--- config.mk ---
export PLATFORM = asap7
export DESIGN_NAME = core_seq_ctrl
export DESIGN_NICKNAME = d
export VERILOG_FILES = /design/src/rtl/core_seq_ctrl.sv
export SDC_FILE = /design/constraint.sdc
export NUM_CORES = 1
export LEC_CHECK = 0
export BUFFER_PORTS_ARGS = -buffer_cell BUFx3_ASAP7_75t_R
export CAP_MARGIN = 25
export CORE_AREA = 1 1 17 17.2
export CORNER = TC
export CTS_BUF_LIST = BUFx4_ASAP7_75t_R BUFx8_ASAP7_75t_R
export CTS_CLUSTER_SIZE = 16
export DETAILED_ROUTE_END_ITERATION = 10
export DIE_AREA = 0 0 18 18.2
export GPL_TIMING_DRIVEN = 0
export HOLD_SLACK_MARGIN = 15.0
export PLACE_DENSITY = 0.74
export SETUP_SLACK_MARGIN = 50.0
export SLEW_MARGIN = 20
export SYNTH_ARGS = -nofsm -noshare
export SYNTH_HDL_FRONTEND = slang
export SYNTH_SLANG_ARGS = --single-unit
--- constraint.sdc ---
# times in ps, capacitances in fF
create_clock -name clk -period 704 [get_ports clk]
set_clock_uncertainty 20 [all_clocks]
set_input_delay 105.6 -clock clk [delete_from_list [all_inputs] [get_ports clk]]
set_output_delay 105.6 -clock clk [all_outputs]
set_load 5 [all_outputs]
--- src/rtl/core_seq_ctrl.sv ---
// Multi-cycle fetch/execute/memory/write-back sequencer that owns the PC.
// Optional SEQ_PERF_CNT_EN adds 64-bit cycle and retire counters.
module core_seq_ctrl #(
  parameter int ADDR_WIDTH = 32,
  parameter int DATA_WIDTH = 32,
  parameter logic [ADDR_WIDTH-1:0] RESET_PC = 32'h8000_0000,
  parameter int TIMEOUT = 255
) (
  input  logic                  clk,
  input  logic                  rst,
  output logic                  ifu_req_valid,
  input  logic                  ifu_req_ready,
  output logic [ADDR_WIDTH-1:0] ifu_req_addr,
  input  logic                  ifu_resp_valid,
  input  logic [DATA_WIDTH-1:0] ifu_resp_data,
  output logic [DATA_WIDTH-1:0] inst,
  input  logic [1:0]            dec_mem_op,
  input  logic                  dec_halt,
  output logic                  exu_valid,
  input  logic                  exu_wen,
  input  logic [4:0]            exu_waddr,
  input  logic [DATA_WIDTH-1:0] exu_wdata,
  input  logic [ADDR_WIDTH-1:0] exu_next_pc,
  output logic                  lsu_req_valid,
  input  logic                  lsu_req_ready,
  input  logic                  lsu_resp_valid,
  input  logic [DATA_WIDTH-1:0] lsu_rdata,
  output logic                  rf_wen,
  output logic [4:0]            rf_waddr,
  output logic [DATA_WIDTH-1:0] rf_wdata,
  output logic [ADDR_WIDTH-1:0] pc,
  output logic                  retire,
  output logic                  halted,
  output logic                  error
`ifdef SEQ_PERF_CNT_EN
  ,
  output logic [63:0]           cycle_cnt,
  output logic [63:0]           retire_cnt
`endif
);

  typedef enum logic [3:0] {IDLE, F_REQ, F_WAIT, EXEC, M_REQ, M_WAIT, WB, HALT, ERR} state_t;

  localparam logic [7:0] TMAX = 8'(TIMEOUT - 1);

  state_t                state;
  logic [7:0]            timer;
  logic                  cap_wen;
  logic                  cap_load;
  logic [4:0]            cap_waddr;
  logic [DATA_WIDTH-1:0] cap_wdata;
  logic [ADDR_WIDTH-1:0] cap_npc;

  assign ifu_req_addr = pc;
  assign rf_waddr     = cap_waddr;
  assign rf_wdata     = cap_wdata;

  always_ff @(posedge clk or posedge rst) begin
    if (rst) begin
      state         <= IDLE;
      pc            <= RESET_PC;
      inst          <= '0;
      timer         <= '0;
      ifu_req_valid <= 1'b0;
      lsu_req_valid <= 1'b0;
      exu_valid     <= 1'b0;
      rf_wen        <= 1'b0;
      retire        <= 1'b0;
      halted        <= 1'b0;
      error         <= 1'b0;
      cap_wen       <= 1'b0;
      cap_load      <= 1'b0;
      cap_waddr     <= '0;
      cap_wdata     <= '0;
      cap_npc       <= '0;
    end else begin
      // Single-cycle pulses default low; set only on entry to their state.
      exu_valid <= 1'b0;
      rf_wen    <= 1'b0;
      retire    <= 1'b0;
      case (state)
        IDLE: begin
          ifu_req_valid <= 1'b1;
          timer         <= '0;
          state         <= F_REQ;
        end
        F_REQ: begin
          if (ifu_req_ready) begin
            ifu_req_valid <= 1'b0;
            timer         <= '0;
            state         <= F_WAIT;
          end else if (timer == TMAX) begin
            ifu_req_valid <= 1'b0;
            error         <= 1'b1;
            state         <= ERR;
          end else timer <= timer + 8'd1;
        end
        F_WAIT: begin
          if (ifu_resp_valid) begin
            inst      <= ifu_resp_data;
            exu_valid <= 1'b1;
            state     <= EXEC;
          end else if (timer == TMAX) begin
            error <= 1'b1;
            state <= ERR;
          end else timer <= timer + 8'd1;
        end
        EXEC: begin
          cap_waddr <= exu_waddr;
          cap_wdata <= exu_wdata;
          cap_npc   <= exu_next_pc;
          cap_load  <= (dec_mem_op == 2'b01);
          if (dec_halt) begin
            halted <= 1'b1;
            state  <= HALT;
          end else if (dec_mem_op == 2'b01 || dec_mem_op == 2'b10) begin
            cap_wen       <= exu_wen && (dec_mem_op == 2'b01);
            lsu_req_valid <= 1'b1;
            timer         <= '0;
            state         <= M_REQ;
          end else begin
            cap_wen <= exu_wen;
            rf_wen  <= exu_wen && (exu_waddr != 5'd0);
            retire  <= 1'b1;
            state   <= WB;
          end
        end
        M_REQ: begin
          if (lsu_req_ready) begin
            lsu_req_valid <= 1'b0;
            timer         <= '0;
            state         <= M_WAIT;
          end else if (timer == TMAX) begin
            lsu_req_valid <= 1'b0;
            error         <= 1'b1;
            state         <= ERR;
          end else timer <= timer + 8'd1;
        end
        M_WAIT: begin
          if (lsu_resp_valid) begin
            if (cap_load) cap_wdata <= lsu_rdata;
            rf_wen <= cap_wen && (cap_waddr != 5'd0);
            retire <= 1'b1;
            state  <= WB;
          end else if (timer == TMAX) begin
            error <= 1'b1;
            state <= ERR;
          end else timer <= timer + 8'd1;
        end
        WB: begin
          pc            <= cap_npc;
          ifu_req_valid <= 1'b1;
          timer         <= '0;
          state         <= F_REQ;
        end
        default: state <= state;
      endcase
    end
  end

`ifdef SEQ_PERF_CNT_EN
  always_ff @(posedge clk or posedge rst) begin
    if (rst) begin
      cycle_cnt  <= '0;
      retire_cnt <= '0;
    end else begin
      if (state != HALT && state != ERR) cycle_cnt <= cycle_cnt + 64'd1;
      if (retire) retire_cnt <= retire_cnt + 64'd1;
    end
  end
`endif

endmodule

==> results of run 1 <==
## cells in the mapped netlist
cell type                number
AOI211x1_ASAP7_75t_R          1
OR2x2_ASAP7_75t_R            40
OAI22x1_ASAP7_75t_R           5
INVx2_ASAP7_75t_R             1
AOI221x1_ASAP7_75t_R          1
AND4x2_ASAP7_75t_R            1
NAND3x1_ASAP7_75t_R           1
AOI21x1_ASAP7_75t_R          32
INVx8_ASAP7_75t_R             1
OA21x2_ASAP7_75t_R           79
OR3x1_ASAP7_75t_R             3
AO22x1_ASAP7_75t_R            3
AO32x1_ASAP7_75t_R            1
AND3x1_ASAP7_75t_R           41
OAI21x1_ASAP7_75t_R           4
AND2x2_ASAP7_75t_R           40
AND5x1_ASAP7_75t_R            3
INVx1_ASAP7_75t_R           125
XNOR2x2_ASAP7_75t_R           1
OA211x2_ASAP7_75t_R           3
BUFx3_ASAP7_75t_R             5
AO21x1_ASAP7_75t_R           71
NOR2x1_ASAP7_75t_R           44
TIEHIx1_ASAP7_75t_R           1
OR5x1_ASAP7_75t_R             2
AO33x2_ASAP7_75t_R            1
DFFASRHQNx1_ASAP7_75t_R     154
AO221x1_ASAP7_75t_R           6
BUFx2_ASAP7_75t_R            66
OR4x1_ASAP7_75t_R             8
AO31x2_ASAP7_75t_R            1
NAND2x1_ASAP7_75t_R          41
AOI22x1_ASAP7_75t_R           1
BUFx12f_ASAP7_75t_R           5
AND4x1_ASAP7_75t_R            3
## metrics by stage
step | instance area, sq um | hold WS [ps] | util [%] | power [W]
5_1_grt | 155.5 | 16.94 | 61.29 | 0.0004293
2_1_floorplan | 119.6 | 33.84 | - | 0.0001770
4_1_cts | 155.5 | 16.82 | 61.26 | 0.0004186
6_report | 155.5 | 22.44 | 61.29 | 0.0004160
3_3_place_gp | 147.7 | 35.56 | 58.22 | 0.0001972
3_5_place_dp | 148.7 | 36.71 | 58.58 | 0.0001986
## registers in the layout (all words and copies together) (netlist names)
name	cells
retire	1
ifu_req_valid	1
halted	1
exu_valid	1
ifu_req_addr	32
cap_wen	1
timer	8
inst	32
cap_npc	32
lsu_req_valid	1
state	4
rf_waddr	5
rf_wen	1
cap_load	1
rf_wdata	32
error	1
## worst paths after layout
path                                          to             from  slack [ps]  depth (start not counted)
min in group asynchronous       ifu_req_addr[24]              rst          33                          3
worst max register to register          timer[5]         state[1]         366                          5
worst max-delay path                       pc[8]  ifu_req_addr[8]         366                          3
worst min-delay path                  cap_npc[6]   exu_next_pc[6]          22                          2
worst min register to register     lsu_req_valid    lsu_req_valid          36                          1
max in group asynchronous               state[2]              rst         513                          4
## layout by cell type (no fill, tap or decap), types with 41 or more instances in the layout
cell                     instances
BUFx2_ASAP7_75t_R               67
BUFx3_ASAP7_75t_R              287
DFFASRHQNx1_ASAP7_75t_R        154
OA21x2_ASAP7_75t_R              79
INVx1_ASAP7_75t_R              124
AND3x1_ASAP7_75t_R              41
NAND2x1_ASAP7_75t_R             41
TIEHIx1_ASAP7_75t_R            154
AO21x1_ASAP7_75t_R              71
NOR2x1_ASAP7_75t_R              44
## where the power goes
part	switching [W]	internal (W)	total, W
clock network	0.000125	0.0000974	0.000222
registers	0.000000108	0.000158	0.000158
logic	0.0000168	0.0000192	0.0000361
total	0.000141	0.000274	0.000416
## what timing repair did
action | 4_1_cts | 5_1_grt
resized for setup | 0 | 0
endpoints found under the hold margin | 0 | 5
hold buffers | 0 | 1
setup endpoints to repair | 0 | 0
## layer usage
layer / vias to the layer above / share of wire, % / track usage (%)
M5: 0 / 7.8 / 4.500
M2: 4666 / 35 / 21.47
M1: 3278 / - / -
M4: 206 / 9.4 / 3.121
M3: 561 / 48 / 19.31
M7: - / 0 / 0
M6: 0 / 0 / 0
## cell families after synthesis
group / after synthesis / share of synthesized area [%]
AO/OA/AOI/OAI: 209 / 19.34
AND/OR/NAND/NOR: 227 / 17.95
other: 1 / 0.03873
flip-flops: 154 / 51.70
XOR/XNOR: 1 / 0.1420
buffers and inverters: 203 / 10.83
## final cells by class
type,instances,area share [%]
sequential,154,37.53
multi-input combinational,437,27.17
timing repair buffer,285,16.47
tie,154,4.331
buffer,76,4.218
inverter,127,3.684
clock inverter,15,2.512
tap,118,2.212
clock buffer,17,1.865
==> impl_table.tex, run 1 <==
\begin{tabular}{lr}
\hline
Metric & Value \\
\hline
\multicolumn{2}{l}{\textbf{Drt}} \\
\quad Total vias in the final route & between 8000 and 9000 \\
\quad Mean routed wirelength per cell & 1.922 microns \\
\quad DRC violation count after routing & 0 \\
\quad Wl on M2 & 934 microns \\
\quad Via-per-instance ratio & 6.299 \\
\quad Number of routed nets with antenna violations & 0 \\
\quad Starting DRT DRC Count & 187 \\
\quad DRT Pass-1 Iters & 4 \\
\quad M4 WL & between 200 and 300 microns \\
\quad Post-Route WL & approximately 2700 microns \\
\quad M3 layer wire length in the routed design & 1265 microns \\
\multicolumn{2}{l}{\textbf{Power}} \\
\quad Static Leak & 150.9 nW \\
\quad Power density of the placed cells & 2674 nW/um\^{}2 \\
\quad Peak supply drop & about 1.2 mV \\
\multicolumn{2}{l}{\textbf{STA}} \\
\quad Share of the clock period used by the worst path & 48.00\% \\
\quad Final TNS setup & 0 ps \\
\quad Slew of the pin with the lowest slew margin & 123.0 ps \\
\quad Unrepaired setup endpoints after global routing & no \\
\quad Max-slew violations & 0 \\
\quad Fin. Hold Viols & 0 \\
\quad Final setup vio count & 0 \\
\quad Relative max-transition margin & 61.56\% \\
\quad Post-layout min period & 337.9 ps \\
\quad Final setup slack of the worst path & 366.1 ps \\
\quad Max Clk Rate & approximately 3000 MHz \\
\multicolumn{2}{l}{\textbf{Yosys}} \\
\quad Number of distinct library cells after synthesis & 35 \\
\quad Syn\_area\_per\_cell & 0.1420 sq um \\
\quad Share of the yosys chip area belonging to registers & 51.70\% \\
\quad Cell area after technology mapping & 112.9 sq um \\
\quad Cell taking the most area after synthesis & DFFASRHQNx1\_ASAP7\_75t\_R \\
\quad Share of the synthesized area in the top cell type & about 52\% \\
\quad Synthesized netlist cell count & 795 \\
\quad Count of yosys warnings during synthesis & 1 \\
\quad Flop and latch count out of synthesis & between 150 and 200 \\
\quad Main area contributors after synthesis & DFFASRHQNx1\_ASAP7\_75t\_R (52\%), OA21x2\_ASAP7\_75t\_R (7.1\%), AO21x1\_ASAP7\_75t\_R (5.5\%), INVx1\_ASAP7\_75t\_R (4.8\%), BUFx2\_ASAP7\_75t\_R (4.3\%) \\
\multicolumn{2}{l}{\textbf{Hold path}} \\
\quad Worst min-delay path category & in2reg \\
\multicolumn{2}{l}{\textbf{Worst setup path}} \\
\quad Cell-by-cell listing of the critical path & INVx1 -> BUFx2 -> BUFx3 \\
\quad Kind of start point of the critical path & flop \\
\quad Worst path bufs/invs & 3 \\
\quad CP max-delay cell & DFFASRHQNx1\_ASAP7\_75t\_R \\
\quad Top delay family on crit path & flip-flops \\
\quad CP endpoint kind & primary output \\
\quad Required time reported for the critical path endpoint & between 500 and 600 ps \\
\quad Worst Path Arrival & 212 ps \\
\quad Slowest stage delay, CP & 68 ps \\
\quad Crit Path Category & reg2out \\
\quad Peak fanout along the critical path & 2 \\
\multicolumn{2}{l}{\textbf{Die}} \\
\quad Initial core utilization & 44.50\% \\
\quad Count of standard-cell rows & slightly below 60 \\
\quad Die span in y & 18.20 microns \\
\quad Die area & 327.6 sq um \\
\quad Die Span X & 18 microns \\
\quad Core box area & 253.8 sq um \\
\quad Number of I/O pins & 283 \\
\multicolumn{2}{l}{\textbf{Clocking}} \\
\quad Clock tree from TritonCTS & built \\
\quad CTS clock-pin slew for the worst setup and hold paths & between 20 and 25 ps \\
\quad Number of buffers created by CTS & 17 \\
\quad Maximum root-to-sink buffer count & 2 \\
\quad Root buffer selected by CTS & BUFx4\_ASAP7\_75t\_R \\
\quad Sink Count & 154 \\
\quad Buffers inserted during post-CTS setup optimization & 0 \\
\quad Later-pin clock latency in the skew report & 82 ps \\
\quad Max H-tree Level & 4 \\
\multicolumn{2}{l}{\textbf{Final layout}} \\
\quad Net count reported at finish & $\sim$1400 \\
\quad Antenna cell count & 0 \\
\quad Area of all sequential standard cells & 58.38 sq um \\
\quad Non-filler cells in the finished layout & 1383 \\
\quad Area of the multi-input gates & between 40 and 50 sq um \\
\quad Proportion of layout cells with a drive suffix above 1 & 44.43\% \\
\quad Area grow syn2layout & 37.74\% \\
\quad Number of fill cells in the layout & 1425 \\
\multicolumn{2}{l}{\textbf{Global route}} \\
\quad Total overflow reported by the global router & 0 \\
\quad Global Route Usage Sum & slightly below 10\% \\
\quad Wire length of the first global-routing pass & 4145 microns \\
\quad Pin count of the biggest net entering global routing & 60 \\
\quad Via count of the first global-routing pass & 8231 \\
\multicolumn{2}{l}{\textbf{Status}} \\
\quad Result of the run & completed \\
\multicolumn{2}{l}{\textbf{Placement}} \\
\quad Routability cong. & around 0.55 \\
\quad Cell count after placement & 1350 \\
\quad Setup Slack @ Placement & 345.5 ps \\
\quad Port Buffers & 282 \\
\quad HPWL after detailed placement & 2073 microns \\
\multicolumn{2}{l}{\textbf{Run}} \\
\quad Max-cap check violation count & 0 \\
\hline
\end{tabular}
(Power assumes the default switching activity.)
==> run 2, diff against run 1 <==
==> constraint.sdc (replaced) <==
# times in ps, capacitances in fF
create_clock -name clk -period 310 [get_ports clk]
set_clock_uncertainty 20 [all_clocks]
set_input_delay 46.5 -clock clk [delete_from_list [all_inputs] [get_ports clk]]
set_output_delay 46.5 -clock clk [all_outputs]
set_load 5 [all_outputs]
==> impl_table.tex, run 2 (same netlist as run 1, synthesis figures left out) <==
\begin{tabular}{lr}
\hline
Metric & Value \\
\hline
\multicolumn{2}{l}{\textbf{Status}} \\
\quad Result of the run & complete, but fails checks \\
\quad Violations in the final reports & negative setup slack \\
\multicolumn{2}{l}{\textbf{Power}} \\
\quad Net Sw Power & 0.0003575 W (+150\%) \\
\quad Sequential Power Share & 34.3\% (-3.7 points) \\
\quad Power density of the placed cells & 4988 nW/um\^{}2 (+87\%) \\
\quad Clk pwr share & 48.7\% (-4.7 points) \\
\quad Peak supply drop & 3.566 mV (+190\%) \\
\quad Internal power component & 0.0006877 W (+150\%) \\
\quad Switching Fraction & 34.20\% (+0.19 points) \\
\quad Static Leak & 246.8 nW (+64\%) \\
\quad Combinational share of power & 17.0\% (+8.3 points) \\
\multicolumn{2}{l}{\textbf{Die}} \\
\quad Die area & 327.6 sq um (unchanged) \\
\quad Count of standard-cell rows & 59 (unchanged) \\
\quad Initial core utilization & 44.50\% (unchanged) \\
\quad Die span in y & 18.20 microns (unchanged) \\
\quad Core box area & 253.8 sq um (unchanged) \\
\quad Die Span X & 18 microns (unchanged) \\
\quad Number of I/O pins & 283 (unchanged) \\
\multicolumn{2}{l}{\textbf{Clocking}} \\
\quad Root buffer selected by CTS & BUFx4\_ASAP7\_75t\_R \\
\quad Clock tree from TritonCTS & built \\
\quad Max H-tree Level & 4 (unchanged) \\
\quad CTS clock-pin slew for the worst setup and hold paths & 20 ps (-3 ps) \\
\quad Sink Count & 154 (unchanged) \\
\quad Number of buffers created by CTS & 17 (unchanged) \\
\quad Maximum root-to-sink buffer count & 2 (unchanged) \\
\quad Later-pin clock latency in the skew report & 81 ps (about the same) \\
\multicolumn{2}{l}{\textbf{STA}} \\
\quad Unrepaired setup endpoints after global routing & yes \\
\quad Final TNS setup & -48.35 ps (-48.35 ps) \\
\quad Max-slew violations & 0 (unchanged) \\
\quad Share of the clock period used by the worst path & 102.2\% \\
\quad Final setup vio count & 18 (+18) \\
\quad Max Clk Rate & 3155 MHz \\
\quad Fin. Hold Viols & 0 (unchanged) \\
\quad Relative max-transition margin & 44.36\% (-17 points) \\
\quad Slew of the pin with the lowest slew margin & 178.1 ps (+55.04 ps) \\
\quad Final setup slack of the worst path & -6.946 ps (-373.0 ps) \\
\quad Post-layout min period & 316.9 ps \\
\multicolumn{2}{l}{\textbf{Drt}} \\
\quad M3 layer wire length in the routed design & 2253 microns (+78\%) \\
\quad DRC violation count after routing & 0 (unchanged) \\
\quad Via-per-instance ratio & 6.309 (+0.17\%) \\
\quad DRT Pass-1 Iters & 4 (unchanged) \\
\quad Total vias in the final route & 12200 (+40\%) \\
\quad Wl on M2 & 1237 microns (+32\%) \\
\quad Post-Route WL & 4207 microns (+58\%) \\
\quad Number of routed nets with antenna violations & 0 (unchanged) \\
\quad M4 WL & 513 microns (+110\%) \\
\quad Starting DRT DRC Count & 257 (+37\%) \\
\quad Mean routed wirelength per cell & 2.175 microns (+13\%) \\
\multicolumn{2}{l}{\textbf{Final layout}} \\
\quad Leading cell type in the layout, fill and taps excluded & BUFx2\_ASAP7\_75t\_R \\
\quad Area of all sequential standard cells & 58.38 sq um (unchanged) \\
\quad Final core occ & 82.59\% (+21 points) \\
\quad Antenna cell count & 0 (unchanged) \\
\quad Total non-filler cell area in the finished layout & 209.6 sq um (+35\%) \\
\quad Net count reported at finish & 1946 (+39\%) \\
\quad Area of the multi-input gates & 44.88 sq um (+6.2\%) \\
\quad Most frequent cells in the layout & BUFx2\_ASAP7\_75t\_R (414), BUFx3\_ASAP7\_75t\_R (393), DFFASRHQNx1\_ASAP7\_75t\_R (154), TIEHIx1\_ASAP7\_75t\_R (154), INVx1\_ASAP7\_75t\_R (120) \\
\quad Area grow syn2layout & 85.59\% \\
\quad Number of fill cells in the layout & 785 (-45\%) \\
\quad Proportion of layout cells with a drive suffix above 1 & 63.88\% (+19 points) \\
\multicolumn{2}{l}{\textbf{Placement}} \\
\quad Port Buffers & 282 (unchanged) \\
\quad Placed cell areas & 150.6 sq um (+1.3\%) \\
\quad HPWL after detailed placement & 2077 microns (+0.16\%) \\
\quad Routability cong. & 0.5488 (-0.15\%) \\
\multicolumn{2}{l}{\textbf{Worst setup path}} \\
\quad Kind of start point of the critical path & flop \\
\quad Crit Path Category & reg2reg \\
\quad Worst Path Arrival & 369 ps (+157 ps) \\
\quad Peak fanout along the critical path & 10 (+8) \\
\quad CP endpoint kind & flop \\
\quad Required time reported for the critical path endpoint & 362 ps (-216 ps) \\
\multicolumn{2}{l}{\textbf{Global route}} \\
\quad Wire length of the first global-routing pass & 5403 microns (+30\%) \\
\quad Pin count of the biggest net entering global routing & 62 (+3.3\%) \\
\quad Total overflow reported by the global router & 0 (unchanged) \\
\quad Via count of the first global-routing pass & 10620 (+29\%) \\
\quad Global Route Usage Sum & 12.87\% (+3.1 points) \\
\multicolumn{2}{l}{\textbf{Run}} \\
\quad Max-cap check violation count & 0 (unchanged) \\
\multicolumn{2}{l}{\textbf{Hold path}} \\
\quad Worst min-delay path category & in2reg \\
\hline
\end{tabular}
-- run 2: power by group through the flow --
| stage | logic (W) | registers [W] | clock network, W |
|---|---|---|---|
| 2_1_floorplan | 0.0000313 | 0.000370 | 0 |
| 3_3_place_gp | 0.0000769 | 0.000371 | 0 |
| 3_5_place_dp | 0.0000811 | 0.000370 | 0 |
| 4_1_cts | 0.000145 | 0.000359 | 0.000509 |
| 5_1_grt | 0.000183 | 0.000358 | 0.000530 |
| 6_report | 0.000177 | 0.000359 | 0.000510 |
-- run 2: critical path, cell delays in order, from the launching register on --
cell and delay, ps:
DFFASRHQNx1_ASAP7_75t_R 67, BUFx3_ASAP7_75t_R 28, INVx2_ASAP7_75t_R 8, BUFx3_ASAP7_75t_R 25
OR4x1_ASAP7_75t_R 58, BUFx2_ASAP7_75t_R 44, AO21x1_ASAP7_75t_R 31, AO21x1_ASAP7_75t_R 23
-- run 2: through the flow --
stage | power [W] | hold WS (ps) | instances | setup WS [ps]
after detailed placement | 0.0004511 | 36.56 | 1350 | -14.80
after CTS | 0.001013 | -2.267 | 1785 | 3.968
after global placement | 0.0004475 | 36.49 | 1348 | -39.30
after global routing | 0.001072 | 13.70 | 1934 | -12.97
final | 0.001045 | 17.78 | 1934 | -6.946
after floorplan | 0.0004016 | 33.89 | 948 | 11.23
-- run 2: layout make-up --
type / instances / area share (%)
Buffer: 76 / 5.051
Clock buffer: 17 / 1.384
Clock inverter: 15 / 1.684
Inverter: 127 / 2.783
Multi-Input combinational cell: 437 / 21.41
Sequential cell: 154 / 27.86
Tap cell: 118 / 1.642
Tie cell: 154 / 3.214
Timing Repair Buffer: 836 / 34.97
-- run 2: repair_timing --
action	CTS	global route
endpoints found under the hold margin	206	86
setup endpoints to repair	237	241
gates cloned	17	2
gates resized for setup	232	41
hold buffers	298	110
pin swaps	14	3
setup buffers	88	37
-- run 2: final timing paths --
path	slack, ps	start	to	depth (start not counted)
hold / removal	18	ifu_resp_data[14]	inst[14]	5
setup reg to reg	-7	state[1]	rf_wdata[19]	7
setup / recovery	-7	state[1]	rf_wdata[19]	7
max in group asynchronous	107	rst	ifu_req_addr[31]	8
hold reg to reg	39	ifu_req_addr[27]	ifu_req_addr[27]	1
min in group asynchronous	38	rst	exu_valid	7
-- run 2: per-layer routing --
metal  share of wire, %  GRT usage [%]
M2                   29          27.64
M3                   54          27.57
M4                   12          3.767
M5                  4.8          3.938
M6                    0              0
M7                    0              0
==> run 3, diff against run 2 <==
--- a/config.mk
+++ b/config.mk
@@ -7,15 +7,17 @@
 export LEC_CHECK = 0
 export BUFFER_PORTS_ARGS = -buffer_cell BUFx3_ASAP7_75t_R
 export CAP_MARGIN = 25
-export CORE_AREA = 1 1 17 17.2
+export CELL_PAD_IN_SITES_DETAIL_PLACEMENT = 1
+export CELL_PAD_IN_SITES_GLOBAL_PLACEMENT = 1
+export CORE_AREA = 1 1 18.4 18.6
 export CORNER = TC
 export CTS_BUF_LIST = BUFx4_ASAP7_75t_R BUFx8_ASAP7_75t_R
 export CTS_CLUSTER_SIZE = 16
 export DETAILED_ROUTE_END_ITERATION = 10
-export DIE_AREA = 0 0 18 18.2
+export DIE_AREA = 0 0 19.4 19.6
 export GPL_TIMING_DRIVEN = 0
 export HOLD_SLACK_MARGIN = 15.0
-export PLACE_DENSITY = 0.74
+export PLACE_DENSITY_LB_ADDON = 0.1
 export SETUP_SLACK_MARGIN = 50.0
 export SLEW_MARGIN = 20
 export SYNTH_ARGS = -nofsm -noshare
==> impl_table.tex, run 3 (same netlist as run 1, synthesis figures left out) <==
\begin{tabular}{lr}
\hline
Metric & Value \\
\hline
\multicolumn{2}{l}{\textbf{Status}} \\
\quad Result of the run & complete, but fails checks \\
\quad Violations in the final reports & negative setup slack \\
\multicolumn{2}{l}{\textbf{Drt}} \\
\quad DRT Pass-1 Iters & 4 (unchanged) \\
\quad Starting DRT DRC Count & 204 (-21\%) \\
\quad Total vias in the final route & 11920 (-2.3\%) \\
\quad DRC violation count after routing & 0 (unchanged) \\
\quad Mean routed wirelength per cell & 2.452 microns (+13\%) \\
\quad Post-Route WL & 4610 microns (+9.6\%) \\
\quad Number of routed nets with antenna violations & 0 (unchanged) \\
\quad Via-per-instance ratio & 6.339 (+0.47\%) \\
\multicolumn{2}{l}{\textbf{Hold path}} \\
\quad Worst min-delay path category & in2reg \\
\multicolumn{2}{l}{\textbf{Die}} \\
\quad Initial core utilization & 37.70\% (-6.8 points) \\
\quad Count of standard-cell rows & 64 (+8.5\%) \\
\quad Number of I/O pins & 283 (unchanged) \\
\quad Die Span X & 19.40 microns (+7.8\%) \\
\quad Core box area & 299.5 sq um (+18\%) \\
\quad Die area & 380.2 sq um (+16\%) \\
\quad Die span in y & 19.60 microns (+7.7\%) \\
\multicolumn{2}{l}{\textbf{Power}} \\
\quad Switching Fraction & 32.16\% (-2.0 points) \\
\quad Sequential Power Share & 36.4\% (+2.1 points) \\
\quad Internal power component & 0.0006688 W (-2.7\%) \\
\quad Net Sw Power & 0.0003171 W (-11\%) \\
\quad Static Leak & 240.9 nW (-2.4\%) \\
\quad Power density of the placed cells & 4837 nW/um\^{}2 (-3.0\%) \\
\quad Combinational share of power & 16.8\% (-0.2 points) \\
\quad Clk pwr share & 46.8\% (-1.9 points) \\
\quad Peak supply drop & 2.274 mV (-36\%) \\
\multicolumn{2}{l}{\textbf{Final layout}} \\
\quad Most frequent cells in the layout & BUFx3\_ASAP7\_75t\_R (394), BUFx2\_ASAP7\_75t\_R (353), DFFASRHQNx1\_ASAP7\_75t\_R (154), TIEHIx1\_ASAP7\_75t\_R (154), INVx1\_ASAP7\_75t\_R (118) \\
\quad Net count reported at finish & 1883 (-3.2\%) \\
\quad Total non-filler cell area in the finished layout & 203.9 sq um (-2.7\%) \\
\quad Area grow syn2layout & 80.57\% \\
\quad Antenna cell count & 0 (unchanged) \\
\quad Leading cell type in the layout, fill and taps excluded & BUFx3\_ASAP7\_75t\_R \\
\quad Number of fill cells in the layout & 2395 (+210\%) \\
\quad Proportion of layout cells with a drive suffix above 1 & 64.16\% (+0.28 points) \\
\multicolumn{2}{l}{\textbf{Clocking}} \\
\quad Clock tree from TritonCTS & built \\
\quad Max H-tree Level & 4 (unchanged) \\
\quad Later-pin clock latency in the skew report & 81 ps (about the same) \\
\quad Number of buffers created by CTS & 17 (unchanged) \\
\quad Root buffer selected by CTS & BUFx4\_ASAP7\_75t\_R \\
\quad CTS clock-pin slew for the worst setup and hold paths & 21 ps (about the same) \\
\quad Sink Count & 154 (unchanged) \\
\quad Maximum root-to-sink buffer count & 2 (unchanged) \\
\multicolumn{2}{l}{\textbf{STA}} \\
\quad Share of the clock period used by the worst path & 100.4\% (-1.8 points) \\
\quad Slew of the pin with the lowest slew margin & 167.0 ps (-11.06 ps) \\
\quad Final setup vio count & 1 (-17) \\
\quad Relative max-transition margin & 47.81\% (+3.5 points) \\
\quad Fin. Hold Viols & 0 (unchanged) \\
\quad Unrepaired setup endpoints after global routing & yes \\
\quad Final setup slack of the worst path & -1.347 ps (+5.599 ps) \\
\quad Max-slew violations & 0 (unchanged) \\
\quad Post-layout min period & 311.3 ps (-5.599 ps) \\
\quad Final TNS setup & -1.347 ps (+47.00 ps) \\
\quad Max Clk Rate & 3212 MHz (+1.8\%) \\
\multicolumn{2}{l}{\textbf{Worst setup path}} \\
\quad Worst Path Arrival & 352 ps (-16 ps) \\
\quad Kind of start point of the critical path & flop \\
\quad CP endpoint kind & flop \\
\quad Crit Path Category & reg2reg \\
\quad Peak fanout along the critical path & 10 (unchanged) \\
\quad Required time reported for the critical path endpoint & 351 ps (-11 ps) \\
\multicolumn{2}{l}{\textbf{Global route}} \\
\quad Pin count of the biggest net entering global routing & 62 (unchanged) \\
\quad Via count of the first global-routing pass & 11050 (+4.1\%) \\
\quad Global Route Usage Sum & 12.62\% (-0.26 points) \\
\quad Wire length of the first global-routing pass & 6079 microns (+13\%) \\
\quad Total overflow reported by the global router & 0 (unchanged) \\
\multicolumn{2}{l}{\textbf{Placement}} \\
\quad Port Buffers & 282 (unchanged) \\
\quad HPWL after detailed placement & 2259 microns (+8.8\%) \\
\quad Placed cell areas & 150.8 sq um (+0.19\%) \\
\quad Routability cong. & 0.5493 (about the same) \\
\multicolumn{2}{l}{\textbf{Run}} \\
\quad Max-cap check violation count & 0 (unchanged) \\
\hline
\end{tabular}
[run 3: final cells by class]
cell class / count / area [sq um] / area share, %
inverters: 127 / 5.890 / 2.889
flip-flops and latches: 154 / 58.38 / 28.63
clock inverters: 13 / 1.371 / 0.6721
tie cells: 154 / 6.736 / 3.304
repair buffers: 773 / 68.12 / 33.41
multi-input cells: 437 / 46.41 / 22.76
plain buffers: 76 / 10.19 / 4.998
well taps: 128 / 3.732 / 1.831
clock buffers: 18 / 3.076 / 1.509
[run 3: timing repair]
| action | 4_1_cts | 5_1_grt |
|---|---|---|
| pin swaps | 20 | 41 |
| endpoints found under the hold margin | 206 | 47 |
| setup endpoints to repair | 226 | 237 |
| resized for setup | 238 | 62 |
| hold buffers | 298 | 49 |
| setup buffers | 84 | 40 |
| gates cloned | 11 | 7 |
[run 3: stage by stage]
stage	hold WS [ps]	total power (W)	utilization, %	instances	worst slack (ps)
after floorplan	33.89	0.0004016	-	948	11.23
after global placement	36.08	0.0004478	50.05	1358	-45.05
after CTS	0.1109	0.0009616	64.74	1784	14.83
final	18.44	0.0009862	68.07	1880	-1.347
after detailed placement	36.91	0.0004513	50.36	1360	-19.64
after global routing	15.42	0.001009	68.07	1880	-3.991
[run 3: worst paths after layout]
path	from	end	slack, ps	cells after the start
worst max-delay path	state[2]	rf_wdata[29]	-1	7
worst min-delay path	lsu_rdata[1]	rf_wdata[1]	18	5
worst max register to register	state[2]	rf_wdata[29]	-1	7
worst min register to register	halted	halted	50	2
max in group asynchronous	rst	inst[19]	134	7
min in group asynchronous	rst	inst[10]	21	6
[run 3: layer usage]
layer	up-vias	wire length (microns)	global-route usage, %
M1	4252	-	-
M2	6612	1507	25.87
M3	842	2486	28.10
M4	211	386	2.850
M5	0	230	4.313
M6	0	0	0
M7	-	0	0
[run 3: worst max-delay path: stages, from the launching register on]
cell,delay [ps]
DFFASRHQNx1_ASAP7_75t_R,79
INVx2_ASAP7_75t_R,21
AND4x1_ASAP7_75t_R,37
BUFx6f_ASAP7_75t_R,24
BUFx2_ASAP7_75t_R,35
AND2x2_ASAP7_75t_R,29
AO21x1_ASAP7_75t_R,19
AO21x1_ASAP7_75t_R,24
[run 3: power by group through the flow]
stage                     Sequential (W)  Combinational [W]  Clock (W)
after global routing            0.000359           0.000172   0.000478
after global placement          0.000371          0.0000772          0
after detailed placement        0.000370          0.0000813          0
final                           0.000359           0.000166   0.000461
after CTS                       0.000360           0.000146   0.000456
after floorplan                 0.000370          0.0000313          0
